<file path="src/rtl/fifo_flagged.sv">
// Single-clock flagged FIFO for the buff_uart TX/RX byte path.
// Optional FIFO_FWFT_EN selects first-word fall-through read data.
module fifo_flagged #(
  parameter int WIDTH    = 8,
  parameter int LENGTH   = 4,
  parameter int AF_LEVEL = 3,
  parameter int AE_LEVEL = 1
) (
  input  logic                         clock,
  input  logic                         resetn,
  input  logic                         write_enable,
  input  logic [WIDTH-1:0]             data_in,
  input  logic                         read_enable,
  output logic [WIDTH-1:0]             data_out,
  output logic                         full,
  output logic                         empty,
  output logic                         almost_full,
  output logic                         almost_empty,
  output logic [$clog2(LENGTH+1)-1:0]  count,
  output logic                         overflow,
  output logic                         underflow,
  input  logic                         clear_errors
);

  localparam int CW = $clog2(LENGTH+1);
  localparam int PW = $clog2(LENGTH);

  localparam logic [PW-1:0] LAST = PW'(LENGTH-1);
  localparam logic [CW-1:0] LEN_C = CW'(LENGTH);
  localparam logic [CW-1:0] AF_C  = CW'(AF_LEVEL);
  localparam logic [CW-1:0] AE_C  = CW'(AE_LEVEL);

  logic [WIDTH-1:0] mem [LENGTH];
  logic [PW-1:0]    wr_ptr;
  logic [PW-1:0]    rd_ptr;
  logic             rd_acc;
  logic             wr_acc;
  logic [CW-1:0]    cnt_nxt;

  // A read frees a slot, so a full FIFO still takes a same-cycle write.
  assign rd_acc = read_enable && !empty;
  assign wr_acc = write_enable && (!full || rd_acc);

  // Depth need not be a power of two, so wrap by compare.
  function automatic logic [PW-1:0] ptr_inc(input logic [PW-1:0] p);
    return (p == LAST) ? '0 : p + PW'(1);
  endfunction

  // Next occupancy from the accepted operations.
  always_comb begin
    cnt_nxt = count;
    unique case ({wr_acc, rd_acc})
      2'b10:   cnt_nxt = count + CW'(1);
      2'b01:   cnt_nxt = count - CW'(1);
      default: cnt_nxt = count;
    endcase
  end

  // Storage array; contents are don't-care after reset.
  always_ff @(posedge clock) begin
    if (wr_acc) mem[wr_ptr] <= data_in;
  end

  // Read and write pointers.
  always_ff @(posedge clock or negedge resetn) begin
    if (!resetn) begin
      wr_ptr <= '0;
      rd_ptr <= '0;
    end else begin
      if (wr_acc) wr_ptr <= ptr_inc(wr_ptr);
      if (rd_acc) rd_ptr <= ptr_inc(rd_ptr);
    end
  end

  // Count and its derived flags, all registered together.
  always_ff @(posedge clock or negedge resetn) begin
    if (!resetn) begin
      count        <= '0;
      full         <= 1'b0;
      empty        <= 1'b1;
      almost_full  <= 1'b0;
      almost_empty <= 1'b1;
    end else begin
      count        <= cnt_nxt;
      full         <= (cnt_nxt == LEN_C);
      empty        <= (cnt_nxt == '0);
      almost_full  <= (cnt_nxt >= AF_C);
      almost_empty <= (cnt_nxt <= AE_C);
    end
  end

  // Sticky error flags; a new error beats a clear.
  always_ff @(posedge clock or negedge resetn) begin
    if (!resetn) begin
      overflow  <= 1'b0;
      underflow <= 1'b0;
    end else begin
      if (write_enable && !wr_acc) overflow <= 1'b1;
      else if (clear_errors)       overflow <= 1'b0;
      if (read_enable && !rd_acc)  underflow <= 1'b1;
      else if (clear_errors)       underflow <= 1'b0;
    end
  end

`ifdef FIFO_FWFT_EN
  // Head word shown directly; zero while nothing is stored.
  always_comb begin
    data_out = '0;
    if (!empty) data_out = mem[rd_ptr];
  end
`else
  // Registered read data, held when no read is accepted.
  always_ff @(posedge clock or negedge resetn) begin
    if (!resetn)     data_out <= '0;
    else if (rd_acc) data_out <= mem[rd_ptr];
  end
`endif

endmodule

</file>
<file path="config.mk">
export PLATFORM = ihp-sg13g2
export DESIGN_NAME = fifo_flagged
export DESIGN_NICKNAME = d
export VERILOG_FILES = /design/src/rtl/fifo_flagged.sv
export SDC_FILE = /design/constraint.sdc
export NUM_CORES = 1
export LEC_CHECK = 0
export BUFFER_PORTS_ARGS = -buffer_cell sg13g2_buf_2
export CAP_MARGIN = 30
export CORE_ASPECT_RATIO = 1.5
export CORE_MARGIN = 20
export CORE_UTILIZATION = 60
export CTS_CLUSTER_DIAMETER = 100
export DETAILED_ROUTE_END_ITERATION = 10
export GPL_TIMING_DRIVEN = 0
export PLACE_DENSITY = 0.92
export SYNTH_ARGS = -nofsm -noshare
export SYNTH_HDL_FRONTEND = slang
export SYNTH_SLANG_ARGS = --single-unit
</file>
<file path="constraint.sdc">
create_clock -name clock -period 1.9 [get_ports clock]
set_input_delay 0.095 -clock clock [delete_from_list [all_inputs] [get_ports clock]]
set_output_delay 0.095 -clock clock [all_outputs]
set_load 0.05 [all_outputs]
</file>
==> qor.yml, run 1 <==
pwr:
  intPower_w: 0.00320
  swShare: 0.264
  clockPowerShare: 0.091
  p_comb_frac: 0.334
  pwr-share-seq: 0.574
  p_sw_w: 0.00115
  p_per_area_nw_per_um2: 869
  power_w: 0.00435
  ir_drop_mv: 5.24
  leakagePower_nw: 145
critical_path:
  r2r_start: "empty$_DFF_PN1_"
  cp-start-kind: "flop"
  critPathMaxStageDelay_ns: 0.25
  cp-end-kind: "flop"
  worst-setup-path-type: "reg2reg"
  reg2reg_to: "almost_empty$_DFF_PN1_"
  cp_slowest_cell: "dfrbpq_1"
  critPathBufInv: 2
  crit_required_ns: 2.01
  reg2regPathDepth: 6
  ff2ff_setup_slack_ns: 0.72
  critPathArrivalTime_ns: 1.30
  crit_path_max_fanout: 8
  worstPathCellList: "and2_1, buf_2, buf_1, nand4_1, a21oi_1, nor2b_1"
  critPathTopFamily: "simple AND/OR/NAND/NOR gates"
clock_tree:
  numCtsBuffers: 9
  clkTransAtPathRegs_ns: 0.05
  clock_latency_ns: 0.23
  postCtsSetupBuffers: 0
  cts_hold_buf: 0
  cts_tree: "built"
  cts_sinks: 53
  htreeDepth: 3
  cts_resized: 0
  clockBufferDepth: 2
  cts.root.buffer_cell: "buf_4"
sta:
  rsz0062_at_grt: "false"
  fin_crit_ns: 1.18
  worst_pin_slew_ns: 0.377
  skew_ns: 0.00488
  whs_ns: 0.0213
  fin_setup_tns_ns: 0
  relSlewSlack: 0.850
  layout_setup_ws_ns: 0.716
  setup_viol: 0
  period_share: 0.623
  hold_viol_final: 0
  clock.fmax_ghz: 0.845
  drv_slew: 0
  drv_fanout: 0
floorplan:
  taps: 0
  std_cell_rows: 26
  io_pins: 30
  die_h_um: 144
  die_w_um: 109
  core_area_um2: 6790
  floorplan.initialDensity: 0.637
  die_area_um2: 15700
finish:
  final_cell_mix: "dfrbpq_1, mux2_1, tiehi"
  final_util: 0.737
  fillCellCount: 282
  drive_gt1_frac: 0.198
  area_delta_synth_final_pct: 15.8
  diodes: 0
  nets: 259
  layout_commonest_cell: "dfrbpq_1"
global_routing:
  grt_usage: 0.0618
  grt_max_degree: 9
  grt_overflow_total: 0
  antenna_found_initial: 0
  metal4_usage: 0
  grt_first_pass_wirelength_um: 10300
  metal2_usage: 0.183
  grt_pass1_vias: 1527
  metal3_usage: 0.0804
  top_usage_layer: "Metal2"
routing:
  routed-wl-metal3_um: 2590
  drc: 0
  dr_wl_metal4_um: 126
  dr_total_vias: 1473
  dr.pass1.iters: 4
  vias_per_cell: 5.96
  drt_iter0_drc: 75
  wl_per_cell_um: 27.2
  metal2_length_um: 4000
  routed_wl_um: 6720
  drtAntennaViolNets: 0
job:
  drv_cap: 0
logic_synthesis:
  synth_flop_cell: "dfrbpq_1"
  ys_seq_elements: 53
  synth.avg_cell_area_um2: 25.7
  ys_seq_area_frac: 0.600
  yosysTopAreaCell: "dfrbpq_1"
  yosys.cell_types.count: 30
  synth_top_area_share: 0.600
  yosys_warnings: 1
  netlist_area_um2: 4330
  synthCells: 168
  synth.area.top_cells: "dfrbpq_1, mux2_1, mux4_1"
min_path:
  min_path_type: "in2reg"
  hold_path_depth: 2
  hp-start: "clear_errors"
  min_to: "overflow$_DFFE_PN0P_"
placement:
  gp_congestion: 0.481
  place_ws_ns: 0.743
  port_buffers: 28
  dpl.hpwl_um: 5130
outcome:
  outcome: "complete, no violations"
-- how the worst max path moves through the flow --
stage / depth (start not counted) / from / end / slack, ns
after floorplan: 4 / full$_DFF_PN0_ / mem[2][0]$_DFFE_PP_ / 0.94
after global placement: 5 / empty$_DFF_PN1_ / mem[1][6]$_DFFE_PP_ / 0.89
after detailed placement: 4 / rd_ptr[0]$_DFFE_PN0P_ / data_out[2]$_DFFE_PN0P_ / 0.74
after CTS: 4 / rd_ptr[0]$_DFFE_PN0P_ / data_out[2]$_DFFE_PN0P_ / 0.73
after global routing: 6 / empty$_DFF_PN1_ / almost_empty$_DFF_PN1_ / 0.66
final: 6 / empty$_DFF_PN1_ / almost_empty$_DFF_PN1_ / 0.72
-- cells in the mapped netlist, types with 3 or more instances --
master and instances:
mux4_1 8, xnor2_1 5, nand3_1 6, mux2_1 40, inv_1 7, nor2_1 3, nand4_1 3, a21oi_1 4
nand2_1 5, nor3_1 3, a21o_1 3, nand2_2 3, dfrbpq_1 53
-- kinds of logic after synthesis --
kind of cell              synth area share
AOI/OAI and AO/OA                   0.0340
and+or+nand+nor                     0.0688
buffers and inverters               0.0289
muxes                                0.243
DFF                                  0.600
other                              0.00168
xor gates and xnor gates            0.0235
-- flip-flops by register name, indices dropped and copies added, names as in the netlist, 2 cells and up --
| signal | count |
|---|---|
| count | 3 |
| data_out | 8 |
| mem | 32 |
| rd_ptr | 2 |
| wr_ptr | 2 |
-- stage by stage --
stage	instance area, um^2	std cells
detailed placement	4860	235
global placement	4800	227
global route	5010	247
CTS	5010	247
floorplan	4550	199
finish	5010	247
-- layout make-up --
class / instances / area (um^2) / share of cell area
Timing Repair Buffer: 36 / 312 / 0.0623
Tie cell: 32 / 232 / 0.0464
Clock buffer: 9 / 131 / 0.0261
Buffer: 6 / 87.1 / 0.0174
Inverter: 7 / 38.1 / 0.00761
Multi-Input combinational cell: 101 / 1600 / 0.319
Clock inverter: 3 / 16.3 / 0.00326
Sequential cell: 53 / 2600 / 0.518
-- routing by layer --
layer | part of all wire | up-vias
Metal1 | - | 779
Metal2 | 0.60 | 660
Metal3 | 0.39 | 34
Metal4 | 0.019 | 0
Metal5 | 0 | -
-- power groups by stage --
stage	logic, W	clock network (W)	registers [W]
2_1_floorplan	0.000902	0	0.00270
3_3_place_gp	0.00139	0	0.00252
3_5_place_dp	0.00146	0	0.00252
4_1_cts	0.00147	0.000406	0.00251
5_1_grt	0.00154	0.000444	0.00254
6_report	0.00146	0.000397	0.00250
Note: power is estimated with default switching activity, not from simulation.
==> run 2: changes to the inputs <==
--- a/config.mk
+++ b/config.mk
@@ -5,15 +5,16 @@
 export SDC_FILE = /design/constraint.sdc
 export NUM_CORES = 1
 export LEC_CHECK = 0
+export ABC_AREA = 1
 export BUFFER_PORTS_ARGS = -buffer_cell sg13g2_buf_2
 export CAP_MARGIN = 30
 export CORE_ASPECT_RATIO = 1.5
 export CORE_MARGIN = 20
-export CORE_UTILIZATION = 60
+export CORE_UTILIZATION = 57
 export CTS_CLUSTER_DIAMETER = 100
 export DETAILED_ROUTE_END_ITERATION = 10
 export GPL_TIMING_DRIVEN = 0
-export PLACE_DENSITY = 0.92
+export PLACE_DENSITY = 0.88
 export SYNTH_ARGS = -nofsm -noshare
 export SYNTH_HDL_FRONTEND = slang
 export SYNTH_SLANG_ARGS = --single-unit
==> constraint.sdc (replaced) <==
create_clock -name clock -period 1.15 [get_ports clock]
set_input_delay 0.0575 -clock clock [delete_from_list [all_inputs] [get_ports clock]]
set_output_delay 0.0575 -clock clock [all_outputs]
set_load 0.05 [all_outputs]
==> run 2 against run 1 <==
Compared with the run above:
- die area up 4.8%
- utilization fell by 1.7 points
- hold slack improved by 0.012 ns
- first-iteration DRC count is 64% higher
- non-clock buffer count is 19 higher
- total power rose by 63%
==> qor.yml, run 2 <==
global_routing:
  grt_usage: 0.0705
  grt_max_degree: 9
  grt_overflow_total: 0
  antenna_found_initial: 0
  grt_pass1_vias: 1939
  grt_first_pass_wirelength_um: 12600
min_path:
  hp-start: "write_enable"
  min_path_type: "in2reg"
  min_to: "overflow$_DFFE_PN0P_"
  hold_path_depth: 3
sta:
  drv_slew: 0
  fin_crit_ns: 1.08
  drv_fanout: 0
  whs_ns: 0.0332
  skew_ns: 0.00557
  worst_pin_slew_ns: 0.223
  relSlewSlack: 0.911
  clock.fmax_ghz: 0.929
  hold_viol_final: 0
  setup_viol: 0
  period_share: 0.936
logic_synthesis:
  synth_top_area_share: 0.590
  synthCells: 271
  synth.avg_cell_area_um2: 16.2
  synth_flop_cell: "dfrbpq_1"
  yosys_warnings: 1
  yosysTopAreaCell: "dfrbpq_1"
  netlist_area_um2: 4400
  synth.area.top_cells: "dfrbpq_1, nand2_1, o21ai_1"
  yosys.cell_types.count: 19
  synthTopCellsByCount: "dfrbpq_1, nand2_1, o21ai_1"
  ys_seq_area_frac: 0.590
  ys_seq_elements: 53
routing:
  wl_per_cell_um: 22.3
  routed_wl_um: 8130
  drc: 0
  metal2_length_um: 4550
  routed-wl-metal3_um: 3200
  drt_iter0_drc: 123
  dr_total_vias: 1988
  drtAntennaViolNets: 0
  dr.pass1.iters: 4
  dr_wl_metal4_um: 384
  vias_per_cell: 5.46
critical_path:
  crit_required_ns: 1.25
  reg2reg_to: "mem[1][0]$_DFFE_PP_"
  critPathMaxStageDelay_ns: 0.20
  critPathBufInv: 2
  worst-setup-path-type: "reg2reg"
  cp_slowest_cell: "dfrbpq_1"
  critPathArrivalTime_ns: 1.17
  r2r_start: "empty$_DFF_PN1_"
  cp-start-kind: "flop"
  cp_num_cells: 8
  critPathTopFamily: "simple AND/OR/NAND/NOR gates"
  reg2regPathDepth: 8
  cp_common_cell: "nand2_2"
  worstPathCellList: "nand2_2, nand2_2, nand2_2, nor2_2, nand2_2, buf_4, buf_4, o21ai_1"
  cp-end-kind: "flop"
  crit_path_max_fanout: 8
  ff2ff_setup_slack_ns: 0.07
clock_tree:
  clock_latency_ns: 0.23
  htreeDepth: 3
  clockBufferDepth: 2
  cts_tree: "built"
  numCtsBuffers: 9
  cts_sinks: 53
  cts.root.buffer_cell: "buf_4"
  clkTransAtPathRegs_ns: 0.05
floorplan:
  die_h_um: 148
  io_pins: 30
  taps: 0
  floorplan.initialDensity: 0.603
  std_cell_rows: 27
  core_area_um2: 7300
  die_w_um: 112
  die_area_um2: 16500
finish:
  nets: 376
  fillCellCount: 329
  drive_gt1_frac: 0.170
  final_cell_mix: "nand2_1, dfrbpq_1, o21ai_1"
  reg_top3: "mem x32, data_out x8, count x3"
  register_area_um2: 2600
  multiInputGateArea_um2: 1500
  area_delta_synth_final_pct: 19.4
  largest_reg_flops: 32
  largest_register: "mem"
  final_cells: 364
  diodes: 0
placement:
  dp.cells: 344
  port_buffers: 29
  dpl.hpwl_um: 6050
  gp_congestion: 0.493
pwr:
  p_per_area_nw_per_um2: 1350
  leakagePower_nw: 159
  ir_drop_mv: 17.0
job:
  drv_cap: 0
outcome:
  outcome: "complete, no violations"
## run 2: changes by cell type after synthesis, moves of 6 or more
| cell | delta |
|---|---|
| a22oi_1 | +7 |
| nand2b_1 | +16 |
| inv_1 | +28 |
| nor2_1 | +11 |
| and2_1 | +6 |
| o21ai_1 | +40 |
| nand2_1 | +48 |
| mux4_1 | -8 |
| mux2_1 | -40 |
## run 2: how the worst max path moves through the flow
stage                                   end                  start
floorplan               mem[0][1]$_DFFE_PP_         full$_DFF_PN0_
global placement        mem[3][6]$_DFFE_PP_        empty$_DFF_PN1_
detailed placement      mem[3][0]$_DFFE_PP_        empty$_DFF_PN1_
CTS                 data_out[4]$_DFFE_PN0P_  rd_ptr[1]$_DFFE_PN0P_
global route                 full$_DFF_PN0_        empty$_DFF_PN1_
finish                  mem[1][0]$_DFFE_PP_        empty$_DFF_PN1_
## run 2: final cells by class
| type | count | share of cell area |
|---|---|---|
| clock inverters | 3 | 0.00311 |
| plain buffers | 10 | 0.0228 |
| multi-input cells | 171 | 0.285 |
| repair buffers | 51 | 0.0901 |
| inverters | 35 | 0.0362 |
| flip-flops and latches | 53 | 0.494 |
| clock buffers | 9 | 0.0249 |
| tie cells | 32 | 0.0442 |
## run 2: worst min-delay path: stages
cell,delay (ns)
buf_2,0.07
inv_1,0.03
o21ai_1,0.06
## run 2: power breakdown
part | internal [W] | switching [W]
sequential | 0.00366 | 0.000305
clock | 0.000296 | 0.000371
combinational | 0.000940 | 0.00154
## run 2: cell families after synthesis
family | Yosys count | synth area share
AND/OR/NAND/NOR | 106 | 0.193
AO/OA/AOI/OAI | 58 | 0.123
flip-flops | 53 | 0.590
buffers and inverters | 46 | 0.0696
XOR/XNOR | 7 | 0.0231
other | 1 | 0.00165
## run 2: layer usage
layer / vias to the layer above / share of wire / track usage
Metal1: 1055 / - / -
Metal4: 0 / 0.047 / 0.00147
Metal3: 47 / 0.39 / 0.0941
Metal5: - / 0 / 0
Metal2: 886 / 0.56 / 0.201
## run 2: metrics by stage
step | power (W) | setup slack (ns) | util | instance area [um^2] | setup TNS [ns]
6_report | 0.00711 | 0.0740 | 0.720 | 5260 | 0
5_1_grt | 0.00748 | -0.0474 | 0.720 | 5260 | -0.103
4_1_cts | 0.00707 | 0.00809 | 0.711 | 5190 | 0
3_5_place_dp | 0.00636 | -0.122 | 0.683 | 4990 | -1.95
3_3_place_gp | 0.00617 | 0.116 | 0.670 | 4890 | 0
2_1_floorplan | 0.00562 | 0.185 | - | 4630 | 0
## run 2: repair_timing
| item | in CTS | in global routing |
|---|---|---|
| gates resized for setup | 5 | 9 |
| gates cloned | 0 | 0 |
| pin swaps | 2 | 2 |
| setup endpoints to repair | 26 | 36 |
| setup buffers | 2 | 5 |
| hold endpoints to repair | 1 | 0 |
| hold buffers | 2 | 0 |
==> run 3: changes to the inputs <==
--- a/config.mk
+++ b/config.mk
@@ -10,11 +10,11 @@
 export CAP_MARGIN = 30
 export CORE_ASPECT_RATIO = 1.5
 export CORE_MARGIN = 20
-export CORE_UTILIZATION = 57
+export CORE_UTILIZATION = 60
 export CTS_CLUSTER_DIAMETER = 100
 export DETAILED_ROUTE_END_ITERATION = 10
 export GPL_TIMING_DRIVEN = 0
-export PLACE_DENSITY = 0.88
+export PLACE_DENSITY = 0.92
 export SYNTH_ARGS = -nofsm -noshare
 export SYNTH_HDL_FRONTEND = slang
 export SYNTH_SLANG_ARGS = --single-unit
==> constraint.sdc (replaced) <==
create_clock -name clock -period 1.4 [get_ports clock]
set_input_delay 0.07 -clock clock [delete_from_list [all_inputs] [get_ports clock]]
set_output_delay 0.07 -clock clock [all_outputs]
set_load 0.05 [all_outputs]
==> run 3 against run 2 <==
Compared with the run above:
- setup slack better by 0.031 ns
- sequential power shrank 18%
- combinational power shrank 20%
- clock skew is essentially flat
- critical path depth unchanged
- count of clock-buffer cells in the layout is the same
- total power is 19% lower
==> qor.yml, run 3 (synthesized netlist as in run 2, its figures left out) <==
outcome:
  outcome: "complete, no violations"
critical_path:
  critPathArrivalTime_ns: 1.38
  worst-setup-path-type: "reg2reg"
  reg2regPathDepth: 8
  ff2ff_setup_slack_ns: 0.11
  critPathBufInv: 2
  cp-start-kind: "flop"
  critPathMaxStageDelay_ns: 0.20
  crit_start: "empty$_DFF_PN1_"
  worstPathCellList: "nand2_2, nand2_2, nand2_2, nor2_2, nand2_2, buf_4, buf_1, o21ai_1"
  r2r_start: "empty$_DFF_PN1_"
  cp_common_cell: "nand2_2"
  crit_path_max_fanout: 8
  critPathTopFamily: "simple AND/OR/NAND/NOR gates"
  reg2reg_to: "mem[3][0]$_DFFE_PP_"
  crit_required_ns: 1.49
  cp-end-kind: "flop"
  cp_slowest_cell: "dfrbpq_1"
sta:
  relSlewSlack: 0.910
  skew_ns: 0.00567
  setup_viol: 0
  drv_slew: 0
  fin_crit_ns: 1.29
  worst_pin_slew_ns: 0.225
  period_share: 0.925
  drv_fanout: 0
  rsz0062_at_grt: "false"
  clock.fmax_ghz: 0.772
  hold_viol_final: 0
  fin_setup_tns_ns: 0
finish:
  drive_gt1_frac: 0.146
  final_cells: 357
  final_cell_mix: "nand2_1, dfrbpq_1, o21ai_1"
  area_delta_synth_final_pct: 16.9
  fillCellCount: 324
  reg_top3: "mem x32, data_out x8, count x3"
  largest_reg_flops: 32
  nets: 369
  diodes: 0
  largest_register: "mem"
routing:
  dr.pass1.iters: 4
  dr_total_vias: 1960
  drc: 0
  routed_wl_um: 7720
  drt_iter0_drc: 55
  vias_per_cell: 5.49
  drtAntennaViolNets: 0
  wl_per_cell_um: 21.6
clock_tree:
  cts_tree: "built"
  clkTransAtPathRegs_ns: 0.05
  cts_resized: 0
  cts_hold_buf: 1
  cts_sinks: 53
  postCtsSetupBuffers: 0
  cts.root.buffer_cell: "buf_4"
  htreeDepth: 3
  clock_latency_ns: 0.23
  clockBufferDepth: 2
  numCtsBuffers: 9
floorplan:
  die_h_um: 145
  die_w_um: 110
  taps: 0
  std_cell_rows: 27
  core_area_um2: 7100
  floorplan.initialDensity: 0.620
  die_area_um2: 15900
  io_pins: 30
pwr:
  p_sw_w: 0.00179
  ir_drop_mv: 7.29
  p_per_area_nw_per_um2: 1120
  p_comb_frac: 0.343
  intPower_w: 0.00396
  leakagePower_nw: 151
  swShare: 0.312
  clockPowerShare: 0.096
  pwr-share-seq: 0.561
placement:
  gp_congestion: 0.487
  dp.cells: 344
  dpl.hpwl_um: 5920
  port_buffers: 29
global_routing:
  grt_max_degree: 9
  grt_first_pass_wirelength_um: 12100
  antenna_found_initial: 0
  grt_pass1_vias: 1978
  grt_usage: 0.0694
  grt_overflow_total: 0
min_path:
  hp-start: "read_enable"
  min_path_type: "in2reg"
  min_to: "underflow$_DFFE_PN0P_"
  hold_path_depth: 3
job:
  drv_cap: 0
[run 3: changes by cell type in the layout (fill, tap and decap cells not counted)]
cell / before / now
buf_1: 13 / 16
buf_2: 37 / 33
nor2_2: 2 / 1
buf_4: 18 / 13
dlygate4sd3_1: 2 / 1
nor2_1: 13 / 14
[run 3: per-layer routing]
| metal | share of wire | global-route usage | wire length (um) |
|---|---|---|---|
| Metal5 | 0 | 0 | 0 |
| Metal4 | 0.026 | 0 | 198 |
| Metal3 | 0.38 | 0.0896 | 2930 |
| Metal2 | 0.59 | 0.203 | 4590 |
[run 3: worst register-to-register path: cells and delay by family, from the launching register on]
family | cells | stage delay, ns
AND/OR/NAND/NOR | 5 | 0.53
flip-flops | 1 | 0.20
buffers and inverters | 2 | 0.29
AO/OA/AOI/OAI | 1 | 0.13
[run 3: area by class of cell]
| cell class | count | area, um^2 | area share |
|---|---|---|---|
| flip-flops and latches | 53 | 2600 | 0.504 |
| multi-input cells | 171 | 1490 | 0.290 |
| repair buffers | 43 | 374 | 0.0726 |
| tie cells | 32 | 232 | 0.0451 |
| inverters | 35 | 191 | 0.0370 |
| clock buffers | 9 | 131 | 0.0254 |
| plain buffers | 11 | 116 | 0.0226 |
| clock inverters | 3 | 16.3 | 0.00317 |
[run 3: how the worst max path moves through the flow]
stage / end / slack [ns] / cells past startpoint
5_1_grt: mem[3][0]$_DFFE_PP_ / 0.01 / 8
2_1_floorplan: mem[0][1]$_DFFE_PP_ / 0.44 / 8
6_report: mem[3][0]$_DFFE_PP_ / 0.11 / 8
4_1_cts: mem[3][0]$_DFFE_PP_ / 0.10 / 8
3_3_place_gp: mem[3][7]$_DFFE_PP_ / 0.37 / 7
3_5_place_dp: mem[3][0]$_DFFE_PP_ / 0.12 / 8
[run 3: metrics by stage]
| step | instance area [um^2] | util | setup slack [ns] | power (W) | hold WS, ns |
|---|---|---|---|---|---|
| 2_1_floorplan | 4630 | - | 0.435 | 0.00461 | 0.151 |
| 3_3_place_gp | 4890 | 0.689 | 0.373 | 0.00506 | 0.231 |
| 3_5_place_dp | 4990 | 0.702 | 0.115 | 0.00521 | 0.236 |
| 4_1_cts | 5150 | 0.725 | 0.100 | 0.00577 | 0.0241 |
| 5_1_grt | 5150 | 0.725 | 0.0114 | 0.00606 | 0.0383 |
| 6_report | 5150 | 0.725 | 0.105 | 0.00575 | 0.0438 |
[run 3: power by group through the flow]
stage	clock (W)	sequential (W)	combinational, W
3_3_place_gp	0	0.00323	0.00183
3_5_place_dp	0	0.00325	0.00196
2_1_floorplan	0	0.00352	0.00109
4_1_cts	0.000565	0.00323	0.00198
5_1_grt	0.000619	0.00327	0.00217
6_report	0.000553	0.00323	0.00198
